[src/rtl/hazard_ctrl_unit_pkg.sv]
// Shared types for the pipeline hazard controller: forwarding selects and memory-wait states.
package hazard_ctrl_unit_pkg;
   localparam int REG_ID_W_DEFAULT = 6;

   typedef enum logic [1:0] {
      FWD_RF  = 2'b00,
      FWD_WB  = 2'b01,
      FWD_MEM = 2'b10
   } fwd_sel_t;

   typedef enum logic {
      MW_IDLE = 1'b0,
      MW_WAIT = 1'b1
   } mem_wait_state_t;
endpackage

[src/rtl/hazard_ctrl_unit_mem_wait_fsm.sv]
// Data-memory wait sequencer: stalls the pipeline for MEM_LAT-1 cycles per access,
// plus one cycle for every cycle mem_ready stays low once the minimum latency is met.
module mem_wait_fsm
   import hazard_ctrl_unit_pkg::*;
#(
   parameter int MEM_LAT = 1
) (
   input  logic clk,
   input  logic reset,
   input  logic mem_access,
   input  logic mem_ready,
   output logic mem_stall
);
   localparam int CNT_BITS = $clog2(MEM_LAT) + 1;
   localparam bit MULTI_CYCLE = (MEM_LAT > 1);
   // The entry cycle is the first access cycle, so WAIT starts one count below MEM_LAT-1.
   localparam logic [CNT_BITS-1:0] CNT_LOAD = MULTI_CYCLE ? CNT_BITS'(MEM_LAT - 2) : '0;

   mem_wait_state_t       state_q, state_d;
   logic [CNT_BITS-1:0]   cnt_q, cnt_d;

   always_comb begin
      state_d   = state_q;
      cnt_d     = cnt_q;
      mem_stall = 1'b0;
      case (state_q)
         MW_IDLE: begin
            if (mem_access && (MULTI_CYCLE || !mem_ready)) begin
               state_d   = MW_WAIT;
               cnt_d     = CNT_LOAD;
               mem_stall = 1'b1;
            end
         end
         MW_WAIT: begin
            if ((cnt_q == '0) && mem_ready) begin
               state_d = MW_IDLE;
            end else begin
               mem_stall = 1'b1;
               if (cnt_q != '0) begin
                  cnt_d = cnt_q - CNT_BITS'(1);
               end
            end
         end
         default: state_d = MW_IDLE;
      endcase
   end

   always_ff @(posedge clk) begin
      if (reset) begin
         state_q <= MW_IDLE;
         cnt_q   <= '0;
      end else begin
         state_q <= state_d;
         cnt_q   <= cnt_d;
      end
   end
endmodule

[src/rtl/hazard_ctrl_unit.sv]
// Pipeline hazard controller: EX forwarding, load-use bubble, branch flush, memory-wait stall.
// Optional perf counters (stall_cycles, flush_count) built only with HAZ_PERF_CNT_EN defined.
module hazard_ctrl_unit
   import hazard_ctrl_unit_pkg::*;
#(
   parameter int REG_ID_W = REG_ID_W_DEFAULT,
   parameter int MEM_LAT  = 1
`ifdef HAZ_PERF_CNT_EN
   ,
   parameter int CNT_W    = 32
`endif
) (
   input  logic                clk,
   input  logic                reset,
   input  logic [REG_ID_W-1:0] id_rs1,
   input  logic [REG_ID_W-1:0] id_rs2,
   input  logic                id_rs1_used,
   input  logic                id_rs2_used,
   input  logic [REG_ID_W-1:0] ex_rs1,
   input  logic [REG_ID_W-1:0] ex_rs2,
   input  logic [REG_ID_W-1:0] ex_rd,
   input  logic                ex_mem_read,
   input  logic                branch_taken,
   input  logic [REG_ID_W-1:0] mem_rd,
   input  logic                mem_reg_write,
   input  logic                mem_access,
   input  logic                mem_ready,
   input  logic [REG_ID_W-1:0] wb_rd,
   input  logic                wb_reg_write,
   output fwd_sel_t            forward_a,
   output fwd_sel_t            forward_b,
   output logic                pc_write,
   output logic                if_id_write,
   output logic                id_ex_write,
   output logic                ex_mem_write,
   output logic                if_id_flush,
   output logic                id_ex_flush,
   output logic                mem_wb_bubble
`ifdef HAZ_PERF_CNT_EN
   ,
   output logic [CNT_W-1:0]    stall_cycles,
   output logic [CNT_W-1:0]    flush_count
`endif
);
   logic     mem_stall;
   logic     load_use;
   fwd_sel_t fwd_a, fwd_b;

   mem_wait_fsm #(.MEM_LAT(MEM_LAT)) u_mem_wait (
      .clk        (clk),
      .reset      (reset),
      .mem_access (mem_access),
      .mem_ready  (mem_ready),
      .mem_stall  (mem_stall)
   );

   always_comb begin
      fwd_a = FWD_RF;
      if (ex_rs1 != '0 && mem_reg_write && mem_rd == ex_rs1)     fwd_a = FWD_MEM;
      else if (ex_rs1 != '0 && wb_reg_write && wb_rd == ex_rs1)  fwd_a = FWD_WB;
      fwd_b = FWD_RF;
      if (ex_rs2 != '0 && mem_reg_write && mem_rd == ex_rs2)     fwd_b = FWD_MEM;
      else if (ex_rs2 != '0 && wb_reg_write && wb_rd == ex_rs2)  fwd_b = FWD_WB;

      load_use = ex_mem_read && (ex_rd != '0) &&
                 ((id_rs1_used && id_rs1 == ex_rd) || (id_rs2_used && id_rs2 == ex_rd));

      forward_a     = FWD_RF;
      forward_b     = FWD_RF;
      pc_write      = 1'b1;
      if_id_write   = 1'b1;
      id_ex_write   = 1'b1;
      ex_mem_write  = 1'b1;
      if_id_flush   = 1'b0;
      id_ex_flush   = 1'b0;
      mem_wb_bubble = 1'b0;

      // EX is frozen during a memory stall, so branch/load-use wait for its release.
      if (!reset) begin
         forward_a = fwd_a;
         forward_b = fwd_b;
         if (mem_stall) begin
            pc_write      = 1'b0;
            if_id_write   = 1'b0;
            id_ex_write   = 1'b0;
            ex_mem_write  = 1'b0;
            mem_wb_bubble = 1'b1;
         end else if (branch_taken) begin
            if_id_flush = 1'b1;
            id_ex_flush = 1'b1;
         end else if (load_use) begin
            pc_write    = 1'b0;
            if_id_write = 1'b0;
            id_ex_flush = 1'b1;
         end
      end
   end

`ifdef HAZ_PERF_CNT_EN
   logic [CNT_W-1:0] stall_cycles_q, stall_cycles_d;
   logic [CNT_W-1:0] flush_count_q, flush_count_d;

   // pc_write drops only for a memory stall or a load-use bubble; if_id_flush only for a branch.
   always_comb begin
      stall_cycles_d = stall_cycles_q;
      flush_count_d  = flush_count_q;
      if (!pc_write && stall_cycles_q != '1) stall_cycles_d = stall_cycles_q + CNT_W'(1);
      if (if_id_flush && flush_count_q != '1) flush_count_d = flush_count_q + CNT_W'(1);
   end

   always_ff @(posedge clk) begin
      if (reset) begin
         stall_cycles_q <= '0;
         flush_count_q  <= '0;
      end else begin
         stall_cycles_q <= stall_cycles_d;
         flush_count_q  <= flush_count_d;
      end
   end

   assign stall_cycles = stall_cycles_q;
   assign flush_count  = flush_count_q;
`endif
endmodule
[config.mk]
export PLATFORM = ihp-sg13g2
export DESIGN_NAME = hazard_ctrl_unit
export DESIGN_NICKNAME = d
export VERILOG_FILES = /design/src/rtl/hazard_ctrl_unit_pkg.sv /design/src/rtl/hazard_ctrl_unit_mem_wait_fsm.sv /design/src/rtl/hazard_ctrl_unit.sv
export SDC_FILE = /design/constraint.sdc
export NUM_CORES = 1
export LEC_CHECK = 0
export ABC_AREA = 1
export BUFFER_PORTS_ARGS = -buffer_cell sg13g2_buf_2
export CAP_MARGIN = 20
export CORE_AREA = 22 22 85 88
export DETAILED_ROUTE_END_ITERATION = 6
export DIE_AREA = 0 0 107 110
export GPL_ROUTABILITY_DRIVEN = 0
export MAX_ROUTING_LAYER = Metal4
export PLACE_DENSITY = 0.76
export SYNTH_ARGS = -nofsm -noshare
export SYNTH_HDL_FRONTEND = slang
export SYNTH_SLANG_ARGS = --single-unit
[constraint.sdc]
create_clock -name clk -period 0.8 [get_ports clk]
set_input_delay 0.08 -clock clk [delete_from_list [all_inputs] [get_ports clk]]
set_output_delay 0.08 -clock clk [all_outputs]
set_load 0.02 [all_outputs]
==> flow_metrics.py, run 1 <==
metrics = {
    "timing": {
        "worst_slack_ns": -0.0738,
        "maxSlewViolCount": 0,
        "fin_crit_ns": 0.874,
        "drv_fanout": 0,
        "skew_ns": 0,
        "rsz0062_at_grt": "yes",
        "fmax_mhz": 1140,
        "setup_viol": 6,
        "hold_viol": 0,
        "post-route-period-util_pct": 109,
        "worst_pin_slew_ns": 0.192,
        "slew-limit-headroom_pct": 92.3,
    },
    "synth": {
        "synth_nets": 192,
        "synth_largest_area_cell": "nor2_1",
        "netlist_area_sq_um": 1290,
        "synth_seq_cells": 1,
        "yosys.area.top_type_share_pct": 19.1,
        "synthFlopType": "dfrbpq_1",
        "syn_area_per_cell_sq_um": 9.24,
        "syn_inst": 140,
        "seq_area_frac_synth_pct": 3.79,
        "synth_area_leaders": "nor2_1, xor2_1, inv_1",
        "synth_cell_types": 24,
        "yosys_warnings": 1,
    },
    "pwr": {
        "irDropWorstVdd_mv": 1.93,
        "p_sw_mw": 0.188,
        "power_density_nw_per_um2": 209,
        "pg_seq_mw": 0.0711,
        "p_leak_nw": 121,
        "total_power_mw": 0.537,
        "pwr-share-comb_pct": 86.7,
        "sequentialPowerShare_pct": 13.3,
        "comb-power_mw": 0.466,
        "sw_frac_of_total_pct": 35.0,
        "maxPowerGroup": "combinational cells",
        "p_int_mw": 0.349,
    },
    "drt": {
        "drcViolationCount": 0,
        "drt_pre_antenna_iters": 4,
        "wl_per_cell_um": 24.0,
        "drtIter0Drc": 61,
        "wl_um": 5030,
        "vias_per_cell": 5.13,
        "vias": 1073,
        "antenna_left": 0,
    },
    "critical_path": {
        "rrSetupSlack_ns": 0.32,
        "cp_max_fo": 4,
        "required_ns": 0.72,
        "cp-start-kind": "input port",
        "path_delay_family": "simple AND/OR/NAND/NOR gates",
        "crit_chain": "buf_2 > nor2_1 > nand4_1 > nand4_1 > nor2_1 > nor3_2 > buf_2",
        "crit_arrival_ns": 0.79,
        "critPathKind": "in2out",
        "path_buf_inv": 2,
        "crit_cells": 7,
        "rr_worst_depth": 4,
        "end_kind": "primary output",
        "critical_path.slowest_cell": "nand4_1",
        "max_stage_delay_ns": 0.20,
    },
    "run_status": {
        "status": "finished with violations",
        "violations": "setup timing",
    },
    "finish": {
        "n_antenna_cell": 0,
        "area_growth_pct": 98.3,
        "drive_gt1_share_pct": 52.2,
        "reg_top3": "u_mem_wait.state_q (1)",
        "top_register": "u_mem_wait.state_q",
        "fill_cells": 215,
        "largest_reg_flops": 1,
        "layout.nets": 263,
        "finish.instance_area_sq_um": 2570,
    },
    "floorplanning": {
        "die_y_um": 110,
        "chipWidth_um": 107,
        "core_area_sq_um": 4040,
        "tap-cell-count": 0,
        "start_util_pct": 32.0,
        "num_rows": 17,
        "die_area_sq_um": 11800,
        "pin_count": 63,
    },
    "grt": {
        "grt_use_total_pct": 7.19,
        "global_route.usage.metal4_pct": 0,
        "antenna_found_initial": 0,
        "grt_max_degree": 6,
        "grt_pass1_wl_um": 6800,
        "grtUsagemetal3_pct": 8.60,
        "use_metal2_pct": 12.6,
        "grt_overflow_total": 0,
        "first_global_vias": 1071,
        "top_usage_layer": "Metal2",
    },
    "worst_hold_path": {
        "hold_path_depth": 4,
        "min_path_type": "in2reg",
    },
    "placed_design": {
        "dp_hpwl_um": 3940,
        "port_buffers": 62,
        "place_area_sq_um": 1870,
        "preCtsSetupSlack_ns": -0.0348,
    },
    "cts": {
        "clk_latency_ns": 0,
        "clk_pin_slew_ns": 0,
    },
    "run": {
        "cap_violations": 0,
    },
}
## cells in the mapped netlist, types with 3 or more instances
master	number
nand3_1	8
nor4_2	3
xnor2_1	7
a21oi_1	5
nor2b_1	5
nor3_1	5
nand2_1	14
nand4_1	3
inv_1	20
inv_2	7
nor2_1	34
a22oi_1	6
xor2_1	8
## cells by family after synthesis
logic type | after synthesis | synth area share [%]
and+or+nand+nor | 79 | 53.3
xor gates and xnor gates | 15 | 16.8
DFF | 1 | 3.79
buffers and inverters | 31 | 15.1
other | 1 | 0.561
AOI/OAI and AO/OA | 13 | 10.4
## final cells by class
cell class / instances / area [sq um] / share of cell area [%]
multi-input combinational: 107 / 1140 / 44.3
sequential: 1 / 49.0 / 1.91
timing repair buffer: 71 / 1120 / 43.6
tie: 1 / 7.26 / 0.283
inverter: 29 / 252 / 9.83
## cells in the final DEF, fill, tap and decap left out, drive strengths merged
master,instances
a21oi,5
a221oi,1
a22oi,6
buf,71
dfrbpq,1
inv,29
nand2,16
nand2b,2
nand3,8
nand4,3
nor2,35
nor2b,6
nor3,6
nor4,3
o21ai,1
tiehi,1
xnor2,7
xor2,8
## worst min-delay path, stage by stage
cell	delay, ns
buf_2	0.05
nor2_1	0.03
inv_1	0.07
nor2_1	0.04
## final timing paths
check,start,end
min reg2reg,u_mem_wait.state_q$_SDFF_PP0_,u_mem_wait.state_q$_SDFF_PP0_
max reg2reg,u_mem_wait.state_q$_SDFF_PP0_,u_mem_wait.state_q$_SDFF_PP0_
min,mem_ready,u_mem_wait.state_q$_SDFF_PP0_
max,ex_rs1[5],forward_a[0]
## through the flow
step	setup TNS [ns]	hold slack, ns	utilization [%]	cells
floorplan	0	0.136	-	140
global placement	-0.0642	0.304	46.3	203
detailed placement	-0.124	0.303	46.3	203
CTS	-0.103	0.305	53.9	208
global route	-0.511	0.331	63.5	209
finish	-0.159	0.313	63.5	209
## layer usage
layer | share of wire, % | up-vias | wire length, um
Metal1 | - | 578 | -
Metal2 | 49 | 453 | 2470
Metal5 | 0 | - | 0
Metal3 | 47 | 42 | 2350
Metal4 | 4.1 | 0 | 208
## power by group through the flow
stage | registers (mW) | clock network (mW) | logic (mW)
3_3_place_gp | 0.0711 | 0 | 0.301
3_5_place_dp | 0.0712 | 0 | 0.305
5_1_grt | 0.0712 | 0 | 0.497
4_1_cts | 0.0711 | 0 | 0.372
2_1_floorplan | 0.0711 | 0 | 0.149
## what timing repair did
| item | 4_1_cts | 5_1_grt |
|---|---|---|
| setup buffers | 5 | 2 |
| gates resized for setup | 27 | 43 |
| endpoints found under the setup margin | 6 | 8 |
| hold buffers | 0 | 0 |
| pin swaps | 17 | 25 |
Note: power is estimated with default switching activity, not from simulation.
==> run 2, diff against run 1 <==
--- a/config.mk
+++ b/config.mk
@@ -13,7 +13,7 @@
 export DIE_AREA = 0 0 107 110
 export GPL_ROUTABILITY_DRIVEN = 0
 export MAX_ROUTING_LAYER = Metal4
-export PLACE_DENSITY = 0.76
+export PLACE_DENSITY = 0.65
 export SYNTH_ARGS = -nofsm -noshare
 export SYNTH_HDL_FRONTEND = slang
 export SYNTH_SLANG_ARGS = --single-unit
==> run 2 against run 1 <==
  * The flow still finishes with violations (setup timing)
  * Sequential share of layout area is 0.12 points higher
  * Global-route usage is 0.46 points higher
  * Wire length is 2.1% lower
  * Core utilization is 3.6 points lower
  * Register-to-register slack hardly changed
  * Final area is 5.7% lower
  * Clock skew stayed put
  * First-iteration DRC count is 9.8% lower
  * Worst setup slack better by 0.019 ns
  * Sequential power hardly changed
  * Die area stayed put
==> flow_metrics.py, run 2 (synthesis gave the netlist of run 1 again) <==
metrics = {
    "critical_path": {
        "critical_path.slowest_cell": "nand4_1",
        "critPathKind": "in2out",
        "rrSetupSlack_ns": 0.32,
        "cp_max_fo": 4,
        "crit_arrival_ns": 0.77,
        "required_ns": 0.72,
        "max_stage_delay_ns": 0.15,
        "cp-start-kind": "input port",
        "crit_chain": "buf_2 > nor2_1 > nand4_1 > nand4_1 > nor2_1 > nor3_2 > buf_2",
        "end_kind": "primary output",
    },
    "pwr": {
        "pg_seq_mw": 0.0711,
        "irDropWorstVdd_mv": 1.90,
        "sequentialPowerShare_pct": 14.2,
        "comb-power_mw": 0.430,
        "maxPowerGroup": "combinational cells",
        "p_leak_nw": 121,
        "p_sw_mw": 0.189,
        "pwr-share-comb_pct": 85.8,
        "power_density_nw_per_um2": 207,
        "sw_frac_of_total_pct": 37.6,
        "p_int_mw": 0.313,
    },
    "finish": {
        "utilization_pct": 59.9,
        "area_growth_pct": 87.0,
        "top_register": "u_mem_wait.state_q",
        "stdcell_count": 211,
        "final_cell_mix": "buf_2, nor2_1, nor2_2",
        "drive_gt1_share_pct": 54.0,
        "multi_input_area_sq_um": 1160,
        "final_common_cell": "buf_2",
        "fill_cells": 245,
        "largest_reg_flops": 1,
        "finish.instance_area_sq_um": 2420,
        "reg_top3": "u_mem_wait.state_q (1)",
        "n_antenna_cell": 0,
        "regArea_sq_um": 49.0,
        "layout.nets": 265,
    },
    "run_status": {
        "violations": "setup timing",
        "status": "finished with violations",
    },
    "timing": {
        "fin_crit_ns": 0.854,
        "worst_pin_slew_ns": 0.145,
        "setup_viol": 4,
        "hold_slack_ns": 0.299,
        "maxSlewViolCount": 0,
        "drv_fanout": 0,
        "finalSetupTns_ns": -0.103,
        "skew_ns": 0,
        "hold_viol": 0,
        "slew-limit-headroom_pct": 94.2,
        "post-route-period-util_pct": 107,
        "worst_slack_ns": -0.0543,
        "fmax_mhz": 1170,
        "rsz0062_at_grt": "yes",
    },
    "drt": {
        "vias": 1056,
        "drcViolationCount": 0,
        "drtIter0Drc": 55,
        "wl_per_cell_um": 23.3,
        "drt_pre_antenna_iters": 4,
        "wl_um": 4920,
        "vias_per_cell": 5.00,
        "antenna_left": 0,
    },
    "floorplanning": {
        "die_area_sq_um": 11800,
        "die_y_um": 110,
        "start_util_pct": 32.0,
        "num_rows": 17,
        "pin_count": 63,
        "core_area_sq_um": 4040,
        "tap-cell-count": 0,
        "chipWidth_um": 107,
    },
    "grt": {
        "grt_max_degree": 6,
        "first_global_vias": 1088,
        "antenna_found_initial": 0,
        "grt_overflow_total": 0,
        "grt_use_total_pct": 7.65,
        "grt_pass1_wl_um": 7240,
    },
    "placed_design": {
        "place_area_sq_um": 1900,
        "dp_hpwl_um": 4190,
        "port_buffers": 62,
        "placedCellCount": 207,
    },
    "worst_hold_path": {
        "min_path_type": "in2reg",
    },
    "run": {
        "cap_violations": 0,
    },
    "cts": {
        "clk_pin_slew_ns": 0,
        "hold_buffers": 0,
        "clk_latency_ns": 0,
    },
}
## run 2: cell count changes in the layout (fill, tap and decap cells not counted), moves of 2 or more
| cell | change |
|---|---|
| buf_2 | +9 |
| buf_1 | +2 |
| nand2_1 | -4 |
| inv_2 | +2 |
| buf_8 | -9 |
| inv_4 | -2 |
| nand2_2 | +4 |
## run 2: critical path: cells and delay by family
kind,cells,cell delay (ns)
buffers and inverters,2,0.20
AND/OR/NAND/NOR,5,0.49
## run 2: worst paths after layout
| path | from | to | cells after the start |
|---|---|---|---|
| max | ex_rs1[2] | forward_a[0] | 7 |
| min | mem_ready | u_mem_wait.state_q$_SDFF_PP0_ | 4 |
| max reg2reg | u_mem_wait.state_q$_SDFF_PP0_ | u_mem_wait.state_q$_SDFF_PP0_ | 4 |
| min reg2reg | u_mem_wait.state_q$_SDFF_PP0_ | u_mem_wait.state_q$_SDFF_PP0_ | 4 |
## run 2: routing by layer
metal / vias to the layer above / track usage, % / wire length [um]
Metal5: - / - / 0
Metal3: 31 / 8.60 / 2200
Metal2: 443 / 14.1 / 2480
Metal4: 0 / 0 / 236
Metal1: 582 / - / -
## run 2: repair_timing
item                       in CTS  in global routing
setup endpoints to repair       7                  7
gates cloned                    0                  0
gates resized for setup        36                 24
setup buffers                   1                  3
pin swaps                      17                 20
## run 2: cell type report
| type | count | area share [%] |
|---|---|---|
| Inverter | 29 | 9.60 |
| Multi-Input combinational cell | 107 | 47.9 |
| Sequential cell | 1 | 2.03 |
| Tie cell | 1 | 0.300 |
| Timing Repair Buffer | 73 | 40.2 |
## run 2: power by group through the flow
stage          clock network (mW)  logic, mW  registers, mW
3_3_place_gp                    0      0.307         0.0711
4_1_cts                         0      0.384         0.0711
3_5_place_dp                    0      0.312         0.0711
2_1_floorplan                   0      0.149         0.0711
5_1_grt                         0      0.464         0.0711
## run 2: through the flow
stage,total power [mW],worst slack (ns)
5_1_grt,0.536,-0.0927
6_report,0.502,-0.0543
3_5_place_dp,0.383,-0.0390
4_1_cts,0.455,-0.0217
3_3_place_gp,0.378,-0.0359
2_1_floorplan,0.220,0.0105
==> run 3, diff against run 2 <==
--- a/config.mk
+++ b/config.mk
@@ -8,9 +8,9 @@
 export ABC_AREA = 1
 export BUFFER_PORTS_ARGS = -buffer_cell sg13g2_buf_2
 export CAP_MARGIN = 20
-export CORE_AREA = 22 22 85 88
+export CORE_AREA = 18 18 81 84
 export DETAILED_ROUTE_END_ITERATION = 6
-export DIE_AREA = 0 0 107 110
+export DIE_AREA = 0 0 99 102
 export GPL_ROUTABILITY_DRIVEN = 0
 export MAX_ROUTING_LAYER = Metal4
 export PLACE_DENSITY = 0.65
==> run 3 against run 2 <==
  * The run still ends with setup timing unresolved
  * Register-to-register slack about the same
  * Clock skew unchanged
  * Largest power group unchanged
  * Largest cell class unchanged
  * Sequential share of layout area down 0.079 points
  * First-iteration DRC count up 20%
  * Via count down 0.38%
  * Global-route usage up 0.71 points
==> flow_metrics.py, run 3 (synthesis gave the netlist of run 1 again) <==
metrics = {
    "grt": {
        "grt_use_total_pct": 8.37,
        "grtUsagemetal3_pct": 9.59,
        "grt_overflow_total": 0,
        "use_metal2_pct": 15.2,
        "grt_pass1_wl_um": 6960,
        "antenna_found_initial": 0,
        "first_global_vias": 1071,
        "global_route.usage.metal4_pct": 0,
        "grt_max_degree": 6,
        "top_usage_layer": "Metal2",
    },
    "pwr": {
        "irDropWorstVdd_mv": 2.14,
        "power_density_nw_per_um2": 208,
        "maxPowerGroup": "combinational cells",
        "comb-power_mw": 0.453,
        "pg_seq_mw": 0.0711,
        "sequentialPowerShare_pct": 13.6,
        "pwr-share-comb_pct": 86.4,
        "p_int_mw": 0.338,
        "p_leak_nw": 116,
        "p_sw_mw": 0.185,
        "sw_frac_of_total_pct": 35.4,
    },
    "critical_path": {
        "required_ns": 0.72,
        "rr_worst_depth": 4,
        "crit_arrival_ns": 0.76,
        "cp-start-kind": "input port",
        "path_delay_family": "simple AND/OR/NAND/NOR gates",
        "crit_chain": "buf_2 > xnor2_1 > nand2_1 > nor2_1 > nand2_1 > nand2_2 > nand2_2 > nor2b_2 > nor2b_2 > buf_8",
        "path_buf_inv": 2,
        "critPathKind": "in2out",
        "r2r_end": "u_mem_wait.state_q$_SDFF_PP0_",
        "end_kind": "primary output",
        "r2r_start": "u_mem_wait.state_q$_SDFF_PP0_",
        "cp_max_fo": 3,
        "critical_path.slowest_cell": "xnor2_1",
        "rrSetupSlack_ns": 0.32,
        "max_stage_delay_ns": 0.10,
    },
    "finish": {
        "area_growth_pct": 94.5,
        "top_register": "u_mem_wait.state_q",
        "stdcell_count": 208,
        "layout.nets": 262,
        "n_antenna_cell": 0,
        "final_cell_mix": "buf_2, nor2_1, nor2_2",
        "largest_reg_flops": 1,
        "reg_top3": "u_mem_wait.state_q (1)",
        "drive_gt1_share_pct": 52.9,
        "final_common_cell": "buf_2",
        "finish.instance_area_sq_um": 2520,
    },
    "timing": {
        "slew-limit-headroom_pct": 94.0,
        "post-route-period-util_pct": 105,
        "hold_viol": 0,
        "worst_pin_slew_ns": 0.150,
        "worst_slack_ns": -0.0434,
        "fmax_mhz": 1190,
        "drv_fanout": 0,
        "maxSlewViolCount": 0,
        "fin_crit_ns": 0.843,
        "hold_slack_ns": 0.298,
        "rsz0062_at_grt": "yes",
        "setup_viol": 4,
        "skew_ns": 0,
        "finalSetupTns_ns": -0.132,
    },
    "cts": {
        "clk_latency_ns": 0,
        "clk_pin_slew_ns": 0,
    },
    "worst_hold_path": {
        "min_from": "mem_ready",
        "min_path_type": "in2reg",
        "whs_endpoint": "u_mem_wait.state_q$_SDFF_PP0_",
        "hold_path_depth": 4,
    },
    "floorplanning": {
        "pin_count": 63,
        "die_y_um": 102,
        "core_area_sq_um": 4010,
        "chipWidth_um": 99,
        "die_area_sq_um": 10100,
        "num_rows": 17,
        "start_util_pct": 32.3,
        "tap-cell-count": 0,
    },
    "placed_design": {
        "port_buffers": 62,
        "placedCellCount": 204,
        "dp_hpwl_um": 3950,
        "place_area_sq_um": 1880,
    },
    "run_status": {
        "status": "finished with violations",
        "violations": "setup timing",
    },
    "drt": {
        "drtIter0Drc": 66,
        "drt_pre_antenna_iters": 4,
        "wl_metal3_um": 2160,
        "wl_per_cell_um": 22.9,
        "drcViolationCount": 0,
        "dr_wl_metal4_um": 103,
        "metal2_length_um": 2500,
        "vias": 1052,
        "wl_um": 4770,
        "antenna_left": 0,
        "vias_per_cell": 5.06,
    },
    "run": {
        "cap_violations": 0,
    },
}
-- run 3: cell count changes in the layout (fill, tap and decap cells not counted), moves of 2 or more --
cell / previous run / this run
a21oi_1: 3 / 5
a21oi_2: 2 / 0
buf_1: 11 / 8
buf_2: 47 / 39
buf_8: 7 / 13
nand2_1: 8 / 12
nand2_2: 8 / 4
nor3_1: 3 / 1
nor3_2: 3 / 5
-- run 3: worst register-to-register path, delay by kind of cell (launching register included) --
family,cells,stage delay [ns]
and+or+nand+nor,3,0.13
buffers and inverters,1,0.06
DFF,1,0.15
-- run 3: worst max path at each step --
stage                             startpoint           to  slack (ns)  depth (start not counted)
3_5_place_dp                        ex_rd[3]  if_id_write       -0.03                         12
3_3_place_gp                        ex_rd[4]     pc_write       -0.03                         11
5_1_grt                             ex_rd[5]  if_id_write       -0.11                          9
6_report                            ex_rd[2]  if_id_write       -0.04                         10
4_1_cts                             ex_rd[3]  if_id_write       -0.02                          9
2_1_floorplan  u_mem_wait.state_q$_SDFF_PP0_     pc_write        0.01                          7
-- run 3: final cells by class --
| cell class | instances | area (sq um) |
|---|---|---|
| Timing Repair Buffer | 70 | 1080 |
| Multi-Input combinational cell | 107 | 1140 |
| Sequential cell | 1 | 49.0 |
| Inverter | 29 | 238 |
| Fill cell | 243 | 1490 |
| Tie cell | 1 | 7.26 |
-- run 3: power groups by stage --
stage	Combinational, mW	Clock, mW	Sequential (mW)
floorplan	0.149	0	0.0711
CTS	0.364	0	0.0711
global placement	0.304	0	0.0711
detailed placement	0.310	0	0.0711
global route	0.487	0	0.0713
-- run 3: layer usage --
layer   share of wire (%)  vias up
Metal4                2.2        0
Metal3                 45       24
Metal2                 52      452
Metal1                  -      576
Metal5                  0        -
-- run 3: timing repair --
item,4_1_cts,5_1_grt
pin swaps,12,25
hold buffers,0,0
setup buffers,0,4
gates resized for setup,25,42
endpoints found under the setup margin,6,7
-- run 3: stage by stage --
step           utilization (%)  worst slack, ns  power, mW
2_1_floorplan                -           0.0105      0.220
3_5_place_dp              46.9          -0.0299      0.381
3_3_place_gp              46.9          -0.0289      0.375
5_1_grt                   62.8           -0.109      0.559
4_1_cts                   52.9          -0.0241      0.435
6_report                  62.8          -0.0434      0.524
